<file path="src/rtl/cordic_rot_engine.sv">
// Iterative rotation-mode CORDIC: one micro-rotation per clock, producing cos/sin of an angle.
// Start/ready handshake upstream, one-cycle done pulse with held results downstream.
module cordic_rot_engine #(
    parameter int unsigned Width = 16,
    parameter int unsigned Iters = 16
) (
    input  logic                    clk_i,
    input  logic                    rst_i,
    input  logic                    start_i,
    input  logic signed [Width-1:0] angle_i,
    output logic                    ready_o,
    output logic                    done_o,
    output logic signed [Width-1:0] cos_o,
    output logic signed [Width-1:0] sin_o
);

    localparam int unsigned Ext  = Width + 2;
    localparam int unsigned CntW = (Iters > 1) ? $clog2(Iters) : 1;
    localparam real         Scale = 2.0 ** (Width - 2);

    localparam logic signed [Ext-1:0] KGain  = Ext'(int'(0.6072529350 * Scale));
    localparam logic signed [Ext-1:0] PosLim = Ext'(int'(1.5707963267948966 * Scale));
    localparam logic signed [Ext-1:0] NegLim = -PosLim;
    localparam logic signed [Ext-1:0] SatMax = {3'b000, {(Width-1){1'b1}}};
    localparam logic signed [Ext-1:0] SatMin = {3'b111, {(Width-1){1'b0}}};
    localparam logic [CntW-1:0]       LastIt = CntW'(Iters - 1);

    typedef enum logic [1:0] {StIdle, StRun, StDone} state_e;

    function automatic int atan_q(input int i);
        return int'($atan(2.0 ** (-i)) * Scale);
    endfunction

    function automatic logic signed [Width-1:0] sat(input logic signed [Ext-1:0] v);
        if (v > SatMax) return SatMax[Width-1:0];
        if (v < SatMin) return SatMin[Width-1:0];
        return v[Width-1:0];
    endfunction

    // Arctangent table, fixed at elaboration.
    logic signed [Ext-1:0] atan_tab [Iters];
    for (genvar g = 0; g < Iters; g++) begin : g_atan
        localparam int AtanVal = atan_q(g);
        assign atan_tab[g] = Ext'(AtanVal);
    end

    state_e state_q, state_d;
    logic signed [Ext-1:0]   x_q, x_d, y_q, y_d, z_q, z_d;
    logic [CntW-1:0]         i_q, i_d;
    logic signed [Width-1:0] cos_q, cos_d, sin_q, sin_d;

    logic signed [Ext-1:0] x_shr, y_shr, x_nxt, y_nxt, z_nxt, ang_ext, ang_clamp;

    always_ff @(posedge clk_i) begin
        if (rst_i) begin
            state_q <= StIdle;
        end else begin
            state_q <= state_d;
        end
    end

    always_comb begin
        state_d = state_q;
        unique case (state_q)
            StIdle:  if (start_i) state_d = StRun;
            StRun:   if (i_q == LastIt) state_d = StDone;
            StDone:  state_d = StIdle;
            default: state_d = StIdle;
        endcase
    end

    always_comb begin
        ready_o = (state_q == StIdle);
        done_o  = (state_q == StDone);
    end

    always_comb begin
        x_shr = x_q >>> i_q;
        y_shr = y_q >>> i_q;
        // z < 0 rotates clockwise (d = -1).
        if (z_q[Ext-1]) begin
            x_nxt = x_q + y_shr;
            y_nxt = y_q - x_shr;
            z_nxt = z_q + atan_tab[i_q];
        end else begin
            x_nxt = x_q - y_shr;
            y_nxt = y_q + x_shr;
            z_nxt = z_q - atan_tab[i_q];
        end

        ang_ext = {{2{angle_i[Width-1]}}, angle_i};
        if (ang_ext > PosLim)      ang_clamp = PosLim;
        else if (ang_ext < NegLim) ang_clamp = NegLim;
        else                       ang_clamp = ang_ext;
    end

    always_comb begin
        x_d   = x_q;
        y_d   = y_q;
        z_d   = z_q;
        i_d   = i_q;
        cos_d = cos_q;
        sin_d = sin_q;
        if (state_q == StIdle && start_i) begin
            x_d = KGain;
            y_d = '0;
            z_d = ang_clamp;
            i_d = '0;
        end else if (state_q == StRun) begin
            x_d = x_nxt;
            y_d = y_nxt;
            z_d = z_nxt;
            if (i_q == LastIt) begin
                i_d   = '0;
                cos_d = sat(x_nxt);
                sin_d = sat(y_nxt);
            end else begin
                i_d = i_q + 1'b1;
            end
        end
    end

    always_ff @(posedge clk_i) begin
        if (rst_i) begin
            x_q   <= '0;
            y_q   <= '0;
            z_q   <= '0;
            i_q   <= '0;
            cos_q <= '0;
            sin_q <= '0;
        end else begin
            x_q   <= x_d;
            y_q   <= y_d;
            z_q   <= z_d;
            i_q   <= i_d;
            cos_q <= cos_d;
            sin_q <= sin_d;
        end
    end

    assign cos_o = cos_q;
    assign sin_o = sin_q;

endmodule

</file>
<file path="config.mk">
export PLATFORM = asap7
export DESIGN_NAME = cordic_rot_engine
export DESIGN_NICKNAME = d
export VERILOG_FILES = /design/src/rtl/cordic_rot_engine.sv
export SDC_FILE = /design/constraint.sdc
export NUM_CORES = 1
export LEC_CHECK = 0
export ABC_AREA = 1
export BUFFER_PORTS_ARGS = -buffer_cell BUFx2_ASAP7_75t_R
export CELL_PAD_IN_SITES_DETAIL_PLACEMENT = 1
export CELL_PAD_IN_SITES_GLOBAL_PLACEMENT = 2
export CORE_UTILIZATION = 40
export CORNER = TC
export CTS_CLUSTER_DIAMETER = 30
export DETAILED_ROUTE_END_ITERATION = 16
export PLACE_DENSITY = 0.95
export RECOVER_POWER = 25
export SETUP_SLACK_MARGIN = 10.0
export SYNTH_ARGS = -nofsm -noshare
export SYNTH_HDL_FRONTEND = slang
export SYNTH_SLANG_ARGS = --single-unit
</file>
<file path="constraint.sdc">
# times in ps, capacitances in fF
create_clock -name clk_i -period 690 [get_ports clk_i]
set_input_delay 34.5 -clock clk_i [delete_from_list [all_inputs] [get_ports clk_i]]
set_output_delay 34.5 -clock clk_i [all_outputs]
set_load 2 [all_outputs]
</file>
# Word-level counts from Yosys, hierarchy flattened
# Memories as Yosys holds them, arrays and structs flattened.
# Index checks and enable logic that the tools add are counted.
[totals]
mem_bits_ro = 288
elab_cells = 79
output_inout_bits = 34
mem_count = 1
ff_bits = 92
[mem_list]
columns = ["name", "words", "width", "read_ports", "rd_ports_with_merged_regs", "wr", "line", "source"]
rows = [
  ["(name not given)", 16, 18, 1, 0, 0, "88", "z_nxt = z_q - atan_tab[i_q];"],
]
[op_classes]
bitwise = 2
addsub = 7
shift = 2
reduce_logical = 6
mux = 41
eq_ne = 5
n_lt_le_gt_ge = 7
[op_table]
columns = ["op", "n"]
rows = [
  ["$mux W18", 9],
  ["$mux W16", 8],
  ["$add A18 B18 Y18", 3],
  ["$sub A18 B18 Y18", 3],
  ["$gt A18 B16 Y1 const B", 2],
  ["$lt A18 B16 Y1 const B", 2],
  ["$sshr A18 B4 Y18", 2],
  ["$mux W14", 2],
  ["$mux W1", 18],
  ["$gt A16 B16 Y1 const B", 1],
  ["$lt A16 B16 Y1 const B", 1],
  ["$ge A5 B5 Y1 const B", 1],
  ["$not A4 Y5", 1],
  ["$add A4 B1 Y4 const B", 1],
  ["$eq A4 B4 Y1 const B", 1],
  ["$mux W2", 2],
  ["$mux W4", 1],
  ["$ne A2 B2 Y1 const B", 2],
  ["$pmux W2 S2", 1],
  ["$reduce_and A3 Y1", 1],
  ["$eq A2 B1 Y1 const B", 1],
  ["$eq A2 B2 Y1 const B", 1],
  ["$logic_not A2 Y1", 1],
  ["$reduce_and A2 Y1", 1],
  ["other kinds (4)", 4],
]

# Depth between registers and ports, before layout
# Gate-level depths: netlist of the first run.
[logic_depth]
ltp_word = 14
depth_mapped = 28

# Worst setup path before layout of the first run
# OpenSTA, ideal clock, no wires.
[synth_path]
path_kind = "register to register"
from = "register i_q[0]"
to = "register sin_q[10], in the netlist sin_o[10]"
path_buffers = 2
slack_ps = 36.9
stages_incl_launch_ff = 24
setup_ps = 20.6
t_arrival_ps = 632.5
t_required_ps = 669.4
cell_sequence = "DFFHQNx1 INVx2 BUFx6f NOR2x1 OAI21x1 AND2x2 NOR2x1 NOR2x1 OAI21x1 NAND2x1 XOR2x2 FAx1 INVx1 FAx1 NOR3x1 AOI21x1 OAI21x1 AOI21x1 NOR3x1 NOR2x1 XNOR2x2 AOI21x1 BUFx6f AOI21x1"
[synth_between]
elab_chain_len = 11
elab_cells_between_ends = 20
cone_classes = "add/sub: 2; order compare: 2; eq/ne: 1; shift: 1; mux: 13; reduce/logical: 1"
[synth_lines]
columns = ["element", "line", "source"]
rows = [
  ["from (decl)", "49", "logic [CntW-1:0] i_q, i_d;"],
  ["from (signal assigned)", "135", "i_q <= i_d;"],
  ["$sshr A18 B4 Y18", "78", "x_shr = x_q >>> i_q;"],
  ["$add A18 B18 Y18 or $sub A18 B18 Y18 (tied branches)", "87, 83", ""],
  ["$mux W18", "81", "if (z_q[Ext-1]) begin"],
  ["$lt A18 B16 Y1", "36", "if (v < SatMin) return SatMin[Width-1:0];"],
  ["$mux W1 (2 in a row)", "36", ""],
  ["$mux W1", "113", "if (i_q == LastIt) begin"],
  ["$mux W1", "109", "end else if (state_q == StRun) begin"],
  ["$mux W1", "104", "if (state_q == StIdle && start_i) begin"],
  ["$mux W16", "37", "return v[Width-1:0];"],
  ["$mux W16", "36", ""],
  ["to (signal assigned)", "137", "sin_q <= sin_d;"],
  ["to (decl)", "50", "logic signed [Width-1:0] cos_q, cos_d, sin_q, sin_d;"],
]
# Parallel ways exist; a longest one is shown, timed or not. The select of a mux whose other input is x is not followed.
# A chain may end at the register's enable or synchronous reset.

# Worst setup path in the final report of the first run
[layout_path]
from = "register i_q[1]"
to = "register sin_q[0], in the netlist sin_o[0]"
# The elaborated chain is that of the path after synthesis.

==> flow_summary.yaml, run 1 <==
outcome:
  status: "complete, no violations"
synthesis:
  syn-cell-area_um2: 200
  synth_cell_types: 40
  avgSynthCellArea_um2: 0.106
  yosysSeqAreaShare_pct: 13.4
  synthArstFlopShare_pct: 0
  synthCells: 1888
  synth_ff_type: "DFFHQNx1"
  ys_warn_count: 1
  ys_ff_latch: 92
  synthesis.nets: 1912
detailed_routing:
  avgRoutedWirePerCell_um: 2.35
  drcViolationCount: 0
  ant_nets: 0
  wl_m4_um: 391
  drtIter0Drc: 178
  route.m3.wl_mm: 2.57
  drt_wl_total_mm: 5.05
  viasPerCell: 7.47
  wl_m2_mm: 2.03
  num_vias: 16005
  drt_pass1_iterations: 4
critical_path:
  crit_path_end_kind: "register"
  start_kind: "register"
  cpPeakStageDelay_ps: 70
  critical_path.startpoint: "i_q[1]"
  criticalPathCategory: "register to register"
  path_cells: "BUFx16f > NAND2x2 > INVx1 > AOI22x1 > OAI21x1 > NOR2x1 > OAI21x1 > XOR2x2 > FAx1 > INVx1 > FAx1 > NOR3x1 > AOI21x1 > OAI21x1 > NAND3x1 > NOR2x1 > NOR3x1 > NOR2x2 > NAND2x1 > AOI21x1 > BUFx6f > AOI21x1"
  cp_data_required_time_ps: 735
  reg2reg_depth: 22
  r2r_start: "i_q[1]"
  r2r_setup_slack_ps: 10
  crit_fanout: 43
  critPathSlowestCell: "DFFHQNx2"
  r2r-end: "sin_o[0]"
  worstPathArrival_ps: 725
clocking:
  clockBufferDepth: 2
  clock_latency_ps: 61
  cts_made_buffers: 9
  cts_root_buf: "BUFx8"
  clock_sinks: 92
  cts_max_level: 3
  clk_pin_slew_ps: 19
  cts_tree: "done"
timing:
  drv_slew: 0
  hold_ws_ps: 19.8
  rsz0062_at_grt: "true"
  fin_crit_sh_pct: 98.5
  slew_headroom_pct: 18.1
  min_period_ps: 680
  hold_viol: 0
  worst_pin_slew_ps: 262
  fmax_ghz: 1.47
  tns_ps: 0
  skew_ps: 5.23
  setup_violations: 0
grt:
  grt_pass1_wl_mm: 7.79
  grt_start_max_net_pins: 61
  overflow: 0
  grt_pass1_vias: 14974
  track_usage_pct: 10.2
pwr:
  peakVddDrop_mv: 2.11
  leakagePower_uw: 0.197
  power_density_nw_per_um2: 5460
final_layout:
  instances_no_fill: 2144
  nets: 1999
  nFillCells: 3418
  antenna_cells: 0
  drive_gt1_share_pct: 23.3
  finish.instance_area_um2: 216
  areaGrowthSynthToFinish_pct: 8.23
floorplan:
  core_um2: 494
  initial_utilization_pct: 40.5
  die_w_um: 24.4
  die-area_um2: 593
  rows: 82
  fp.dieH_um: 24.4
  design.portCount: 53
placed_design:
  dp.final_hpwl_mm: 4.06
  globalplace.congestion: 0.617
  dpl.cell_count: 2088
  dpl-instance-area_um2: 208
  place.port_buffers: 52
worst_hold_path:
  hp-start: "angle_i[9]"
  hold_depth: 4
  min_to: "z_q[9]"
  holdCritPathClass: "primary input to register"
flow_run:
  drv_cap: 0
## cells in the mapped netlist, types with 5 or more instances
library cell	n	area [um2]
AND2x2	58	5.07
AND3x1	24	2.10
AO21x1	113	9.89
AOI21x1	241	28.1
AOI221x1	9	1.84
AOI22x1	5	0.729
BUFx2	59	4.30
BUFx3	15	1.31
BUFx4f	7	0.816
BUFx6f	8	1.17
DFFHQNx1	92	26.8
FAx1	5	1.02
INVx1	276	12.1
INVx2	8	0.467
NAND2x1	209	18.3
NAND2x2	11	1.60
NAND3x1	40	6.42
NOR2x1	247	21.6
NOR2x2	6	0.875
NOR3x1	25	4.01
OA211x2	8	0.933
OA21x2	100	10.2
OAI21x1	232	27.1
OR3x1	13	1.14
XNOR2x2	12	1.92
XOR2x2	42	6.74
## state kept, by name (all words and copies together) (netlist names)
name,count
cos_o,16
i_q,4
sin_o,16
state_q,2
x_q,18
y_q,18
z_q,18
## critical path: cells and delay by family (launching register included)
kind	cells	cell delay [ps]
buffers and inverters	4	119
AND/OR/NAND/NOR	8	181
AO/OA/AOI/OAI	7	150
XOR/XNOR	1	43
adder cells (fa/ha/maj)	2	68
flip-flops	1	70
## report_power, final
group / total (uW) / switching (uW) / internal (uW)
Combinational: 856 / 536 / 320
Sequential: 194 / 18.0 / 176
Clock: 132 / 60.1 / 71.5
Total: 1180 / 614 / 567
## metrics by stage
stage | utilization (%) | total power (uW) | setup WS (ps)
6_report | 43.8 | 1180 | 10.5
5_1_grt | 43.8 | 1230 | -16.4
4_1_cts | 42.8 | 1150 | 13.5
3_5_place_dp | 42.2 | 1020 | 2.28
3_3_place_gp | 42.2 | 1010 | 11.7
2_1_floorplan | - | 917 | 36.9
## area by class of cell
cell class                      instances  area [um2]  share of cell area, %
Multi-Input combinational cell       1417         153                   70.8
Inverter                              286        12.8                   5.91
Clock inverter                          2       0.146                 0.0674
Timing Repair inverter                  1      0.0583                 0.0270
Timing Repair Buffer                  168        16.0                   7.39
Tap cell                              164        4.78                   2.21
Sequential cell                        92        26.9                   12.4
Clock buffer                           14        2.48                   1.15
## cells by family after synthesis
logic type / count (synthesis) / share of synthesized area [%]
fa+ha+maj: 5 / 0.511
compound gates: 714 / 39.8
xor+xnor: 56 / 4.51
flops: 92 / 13.4
buf+inv: 380 / 10.5
simple gates: 641 / 31.3
## cells in the final DEF, fill, tap and decap left out, drive strengths merged, types with 2 or more instances in the layout
cell type,Yosys,final
INV,286,289
NOR2,253,253
AOI21,241,241
OAI21,232,232
NAND2,220,220
BUF,94,182
AO21,113,113
OA21,100,101
DFFHQN,92,92
AND2,59,59
XOR2,44,44
NAND3,42,42
NOR3,26,26
AND3,25,25
OR3,13,13
XNOR2,12,12
AOI221,9,9
OA211,8,8
AOI22,5,5
FA,5,5
AO32,3,3
AO221,2,2
## metal layers
layer | part of all wire (%) | vias up | GRT usage [%]
M1 | - | 6313 | -
M2 | 40 | 8964 | 24.6
M3 | 51 | 674 | 21.5
M4 | 7.7 | 54 | 1.71
M5 | 1.2 | 0 | 1.15
M6 | 0 | 0 | 0
M7 | 0 | - | 0
## how the worst max path moves through the flow
stage,end,slack [ps],cells past startpoint
6_report,sin_o[0],10,22
5_1_grt,sin_o[3],-16,22
4_1_cts,cos_o[0],13,24
3_5_place_dp,cos_o[14],2,24
3_3_place_gp,cos_o[9],12,22
2_1_floorplan,sin_o[10],37,23
## what timing repair did
action	CTS	global route
hold buffers	1	0
endpoints found under the setup margin	14	34
resized for setup	1	32
pin swaps	1	33
hold endpoints to repair	1	0
setup buffers	0	35
gates cloned	1	3
No activity file was read; power rests on OpenSTA's default activity.
==> run 2, diff against run 1 <==
--- a/config.mk
+++ b/config.mk
@@ -5,11 +5,12 @@
 export SDC_FILE = /design/constraint.sdc
 export NUM_CORES = 1
 export LEC_CHECK = 0
-export ABC_AREA = 1
+export ABC_AREA = 0
 export BUFFER_PORTS_ARGS = -buffer_cell BUFx2_ASAP7_75t_R
+export CAP_MARGIN = 20
 export CELL_PAD_IN_SITES_DETAIL_PLACEMENT = 1
 export CELL_PAD_IN_SITES_GLOBAL_PLACEMENT = 2
-export CORE_UTILIZATION = 40
+export CORE_UTILIZATION = 41
 export CORNER = TC
 export CTS_CLUSTER_DIAMETER = 30
 export DETAILED_ROUTE_END_ITERATION = 16
==> run 2 against run 1 <==
  * The run now ends with setup timing unresolved
  * First-iteration DRC count up 130%
  * Routed wire length up 1.3%
  * Non-clock buffer count up 115
  * Worst setup slack worse by 28 ps
==> flow_summary.yaml, run 2 <==
worst_hold_path:
  hold_depth: 3
  hp-start: "angle_i[15]"
  holdCritPathClass: "primary input to register"
  min_to: "z_q[15]"
placed_design:
  dpl.cell_count: 1866
  dp.final_hpwl_mm: 3.85
  place_ws_ps: -4.44
  globalplace.congestion: 0.628
  place.port_buffers: 52
synthesis:
  synth_top_cells_by_count: "182 x OA21x2, 133 x INVx1, 117 x NAND2x1, 116 x AO21x1, 99 x OA211x2"
  synth_ff_type: "DFFHQNx1"
  synthTopCellsByArea: "DFFHQNx1 15%, OA21x2 10%, XNOR2x2 8.0%"
  synth_cell_types: 47
  synthCells: 1555
  synth_top_area_share_pct: 14.9
  ys_warn_count: 1
  yosysMostFrequentCell: "OA21x2"
  yosysSeqAreaShare_pct: 14.9
  yosys.area.top_type: "DFFHQNx1"
  synthArstFlopShare_pct: 0
  ys_ff_latch: 92
  avgSynthCellArea_um2: 0.115
  synthesis.nets: 1579
  syn-cell-area_um2: 179
final_layout:
  final_cell_mix: "198 x BUFx3, 182 x OA21x2, 132 x INVx1"
  drive_gt1_share_pct: 51.2
  areaGrowthSynthToFinish_pct: 13.6
  instances_no_fill: 1903
  final_common_cell: "BUFx3"
  antenna_cells: 0
  reg_top3: "x_q: 18 flops, y_q: 18 flops, z_q: 18 flops"
  nFillCells: 2971
  nets: 1769
timing:
  min_period_ps: 708
  worst_pin_slew_ps: 248
  fin_crit_sh_pct: 103
  finalWorstSetupSlack_ps: -17.8
  drv_slew: 0
  fmax_ghz: 1.41
  rsz0062_at_grt: "true"
  hold_viol: 0
  skew_ps: 6.07
  setup_violations: 33
  slew_headroom_pct: 22.6
grt:
  grt_start_max_net_pins: 53
  track_usage_pct: 11.2
  overflow: 0
  grt_pass1_vias: 14767
  grt_pass1_wl_mm: 7.67
floorplan:
  rows: 77
  core_um2: 433
  fp.dieH_um: 22.9
  initial_utilization_pct: 41.4
  design.portCount: 53
  die_w_um: 22.9
  die-area_um2: 525
detailed_routing:
  drcViolationCount: 0
  ant_nets: 0
  viasPerCell: 8.36
  wl_m4_um: 460
  avgRoutedWirePerCell_um: 2.69
  drt_pass1_iterations: 4
  drtIter0Drc: 407
  drt_wl_total_mm: 5.12
  route.m3.wl_mm: 2.78
  num_vias: 15904
  wl_m2_mm: 1.80
critical_path:
  start_kind: "register"
  worstPathArrival_ps: 768
  r2r-end: "cos_o[0]"
  r2r_start: "i_q[1]"
  crit_path_end_kind: "register"
  cp_data_required_time_ps: 751
  r2r_setup_slack_ps: -18
  criticalPathCategory: "register to register"
  reg2reg_depth: 20
  crit_fanout: 31
clocking:
  cts_root_buf: "BUFx4"
  clock_latency_ps: 73
  clock_sinks: 92
  cts_max_level: 3
  cts_made_buffers: 9
  clockBufferDepth: 2
  cts_tree: "done"
  clk_pin_slew_ps: 32
outcome:
  failed_checks: "setup timing"
  status: "complete, but fails checks"
pwr:
  peakVddDrop_mv: 2.69
  power_density_nw_per_um2: 6300
  leakagePower_uw: 0.207
flow_run:
  drv_cap: 0
==> run 2: metrics by stage <==
stage                     setup TNS, ps  power (uW)  cell area (um2)  hold WS (ps)  utilization [%]
after floorplan                   -38.2         958              180          60.2                -
after global placement                0        1140              199          68.1             45.9
after detailed placement          -54.5        1150              199          70.5             45.9
after CTS                          -163        1250              201         0.214             46.4
after global routing               -845        1330              204          2.55             47.1
final                              -456        1280              204          7.84             47.1
==> run 2: worst max-delay path, cell delays in order (launching register included) <==
cell and delay, ps:
DFFHQNx3 96, BUFx6f 41, AND2x2 32, AO21x1 27, OA22x2 33, BUFx3 22
NAND3x1 18, AO211x2 39, OR5x1 28, BUFx3 20, AND3x1 35, NOR3x1 37
NOR2x1 25, AND5x1 48, AO22x1 30, AO32x1 33, BUFx3 22, AO211x2 24
AO21x1 23, BUFx6f 23, OA21x2 24
==> run 2: cell families after synthesis <==
logic type / Yosys count / share of synthesized area [%]
compound gates: 601 / 39.7
simple gates: 478 / 24.8
buf+inv: 243 / 8.18
xor+xnor: 112 / 10.0
flops: 92 / 14.9
fa+ha+maj: 29 / 2.32
==> run 2: repair_timing <==
action	in CTS	in global routing
setup buffers	0	10
gates resized for setup	1	23
endpoints found under the hold margin	8	1
pin swaps	2	19
hold buffers	2	1
cloned	2	7
setup endpoints to repair	33	35
==> run 2: cell type report <==
cell class | count | area (um2) | area share, %
Multi-Input combinational cell | 1224 | 139 | 68.1
Sequential cell | 92 | 26.9 | 13.2
Timing Repair Buffer | 283 | 25.8 | 12.7
Inverter | 135 | 5.99 | 2.94
Tap cell | 154 | 4.49 | 2.20
Clock buffer | 10 | 1.12 | 0.551
Clock inverter | 5 | 0.758 | 0.372
==> run 2: worst max path at each step <==
| stage | start | end | slack, ps | cells after the start |
|---|---|---|---|---|
| after floorplan | i_q[1] | sin_o[10] | -3 | 22 |
| after global placement | i_q[1] | cos_o[2] | 5 | 17 |
| after detailed placement | i_q[1] | sin_o[14] | -4 | 20 |
| after CTS | i_q[1] | cos_o[0] | -8 | 21 |
| after global routing | i_q[1] | cos_o[3] | -30 | 20 |
| final | i_q[1] | cos_o[0] | -18 | 20 |
==> run 2: layer usage <==
metal  global-route usage [%]  up-vias  share of wire (%)
M1                          -     6003                  -
M2                       24.4     8939                 35
M3                       25.5      869                 54
M4                       1.87       93                9.0
M5                       1.84        0                1.5
M6                          0        0                  0
M7                          0        -                  0
==> run 2: where the power goes <==
group,switching (uW),internal [uW]
Sequential,17.5,176
Clock,66.1,34.8
Combinational,461,529
Total,544,740
==> run 3, diff against run 2 <==
--- a/config.mk
+++ b/config.mk
@@ -16,7 +16,6 @@
 export DETAILED_ROUTE_END_ITERATION = 16
 export PLACE_DENSITY = 0.95
 export RECOVER_POWER = 25
-export SETUP_SLACK_MARGIN = 10.0
 export SYNTH_ARGS = -nofsm -noshare
 export SYNTH_HDL_FRONTEND = slang
 export SYNTH_SLANG_ARGS = --single-unit
==> run 3 against run 2 <==
  * The flow still finishes with violations (setup timing)
  * Combinational power is essentially flat
  * Register-to-register slack lost 8 ps
  * Worst setup slack lost 8.4 ps
  * First-iteration DRC count shrank 6.1%
  * Worst hold slack lost 0.95 ps
  * Fmax shrank 1.2%
  * Cell area grew 0.71%
  * Utilization grew 0.33 points
  * Largest cell class unchanged
  * Largest power group unchanged
  * Highest routed layer unchanged
==> flow_summary.yaml, run 3 (synthesis gave the netlist of run 2 again) <==
pwr:
  p_clk_share_pct: 8.1
  peakVddDrop_mv: 2.68
  p_int_uw: 742
  power_density_nw_per_um2: 6280
  power_uw: 1290
  combPwrFrac_pct: 76.9
  p_sw_uw: 547
  p_sw_share_pct: 42.4
  pwr-share-seq_pct: 15.0
  leakagePower_uw: 0.209
critical_path:
  critPathSlowestCell: "DFFHQNx3"
  endpoint: "cos_o[5]"
  reg2reg_depth: 19
  path_cells: "BUFx12f > BUFx24 > OA211x2 > OR3x1 > AO32x1 > OR4x1 > OR5x1 > BUFx3 > AND3x2 > OA21x2 > NOR2x1 > AND5x1 > AO22x1 > AO32x1 > BUFx3 > AO211x2 > AO21x1 > BUFx6f > OA21x2"
  criticalPathCategory: "register to register"
  r2r-end: "cos_o[5]"
  cpPeakStageDelay_ps: 90
  crit_fanout: 37
  worstPathArrival_ps: 779
  crit_path_end_kind: "register"
  crit_buf_inv: 5
  r2r_start: "i_q[1]"
  start_kind: "register"
  cp_data_required_time_ps: 753
  r2r_setup_slack_ps: -26
  critPathTopFamily: "compound AO/OA/AOI/OAI gates"
  critical_path.startpoint: "i_q[1]"
  crit_cells: 19
final_layout:
  instances_no_fill: 1910
  nFillCells: 2985
  multiInputGateArea_um2: 139
  areaGrowthSynthToFinish_pct: 14.4
  drive_gt1_share_pct: 51.6
  final_common_cell: "BUFx3"
  nets: 1775
  antenna_cells: 0
  final_cell_mix: "204 x BUFx3, 182 x OA21x2, 133 x INVx1"
  finish.utilization_pct: 47.4
  regArea_um2: 26.9
  reg_top3: "x_q: 18 flops, y_q: 18 flops, z_q: 18 flops"
detailed_routing:
  drtIter0Drc: 382
  num_vias: 16096
  avgRoutedWirePerCell_um: 2.70
  drt_wl_total_mm: 5.15
  wl_m2_mm: 1.89
  drt_pass1_iterations: 4
  drcViolationCount: 0
  ant_nets: 0
  wl_m4_um: 431
  route.m3.wl_mm: 2.75
  viasPerCell: 8.43
clocking:
  cts_root_buf: "BUFx4"
  cts_max_level: 3
  cts_tree: "done"
  clockBufferDepth: 2
  clock_sinks: 92
  clk_pin_slew_ps: 35
  clock_latency_ps: 75
  cts_made_buffers: 9
grt:
  overflow: 0
  grt_pass1_vias: 14818
  grt_pass1_wl_mm: 7.82
  grt_start_max_net_pins: 43
  track_usage_pct: 11.4
timing:
  drv_slew: 0
  finalWorstSetupSlack_ps: -26.2
  hold_viol: 0
  tns_ps: -572
  worst_pin_slew_ps: 246
  slew_headroom_pct: 23.1
  hold_ws_ps: 6.89
  min_period_ps: 716
  rsz0062_at_grt: "true"
  skew_ps: 7.53
  fmax_ghz: 1.40
  setup_violations: 34
  fin_crit_sh_pct: 104
floorplan:
  rows: 77
  initial_utilization_pct: 41.4
  die_w_um: 22.9
  core_um2: 433
  design.portCount: 53
  die-area_um2: 525
  fp.dieH_um: 22.9
placed_design:
  place.port_buffers: 52
  dpl.cell_count: 1867
  globalplace.congestion: 0.624
  dp.final_hpwl_mm: 3.89
outcome:
  status: "complete, but fails checks"
  failed_checks: "setup timing"
flow_run:
  drv_cap: 0
worst_hold_path:
  holdCritPathClass: "primary input to register"
  hp-start: "angle_i[15]"
## run 3: changes by cell type in the layout (fill, tap and decap cells not counted), moves of 2 or more
cell / before / now
BUFx3: 198 / 204
BUFx6f: 21 / 25
BUFx4f: 4 / 2
INVx6: 2 / 0
## run 3: repair_timing
| item | in CTS | in global routing |
|---|---|---|
| pin swaps | 20 | 6 |
| resized for setup | 11 | 11 |
| endpoints found under the hold margin | 10 | 0 |
| hold buffers | 4 | 0 |
| cloned | 4 | 2 |
| setup endpoints to repair | 34 | 34 |
| setup buffers | 9 | 8 |
## run 3: worst min-delay path, stage by stage
cell and delay [ps]:
BUFx2 20, AO32x1 21, OA21x2 22
## run 3: final cells by class
class	count	share of cell area (%)
multi-input combinational	1223	67.6
timing repair buffer	290	13.0
tap	154	2.19
sequential	92	13.1
clock buffer	10	0.504
clock inverter	6	0.653
inverter	135	2.91
## run 3: how the worst min path moves through the flow
stage	end	slack (ps)	cells past startpoint
2_1_floorplan	z_q[1]	60	3
3_3_place_gp	cos_o[2]	68	2
3_5_place_dp	cos_o[2]	70	2
4_1_cts	z_q[15]	1	3
5_1_grt	z_q[15]	1	3
6_report	z_q[15]	7	3
## run 3: power groups by stage
stage                     logic, uW  registers, uW  clock network (uW)
after floorplan                 761            197                   0
after global placement          938            200                   0
after detailed placement        950            200                   0
after CTS                       969            193                 105
after global routing           1020            194                 110
final                           991            193                 105
## run 3: layer usage
layer	up-vias	part of all wire, %	GRT usage, %
M2	9106	37	25.3
M3	880	53	25.7
M7	-	0	0
M4	94	8.4	1.67
M5	0	1.6	1.98
M1	6016	-	-
M6	0	0	0
## run 3: stage by stage
stage	cell area, um2	setup WS, ps
6_report	205	-26.2
5_1_grt	205	-29.0
4_1_cts	204	-2.97
3_5_place_dp	199	-10.7
3_3_place_gp	199	-2.10
2_1_floorplan	180	-3.57
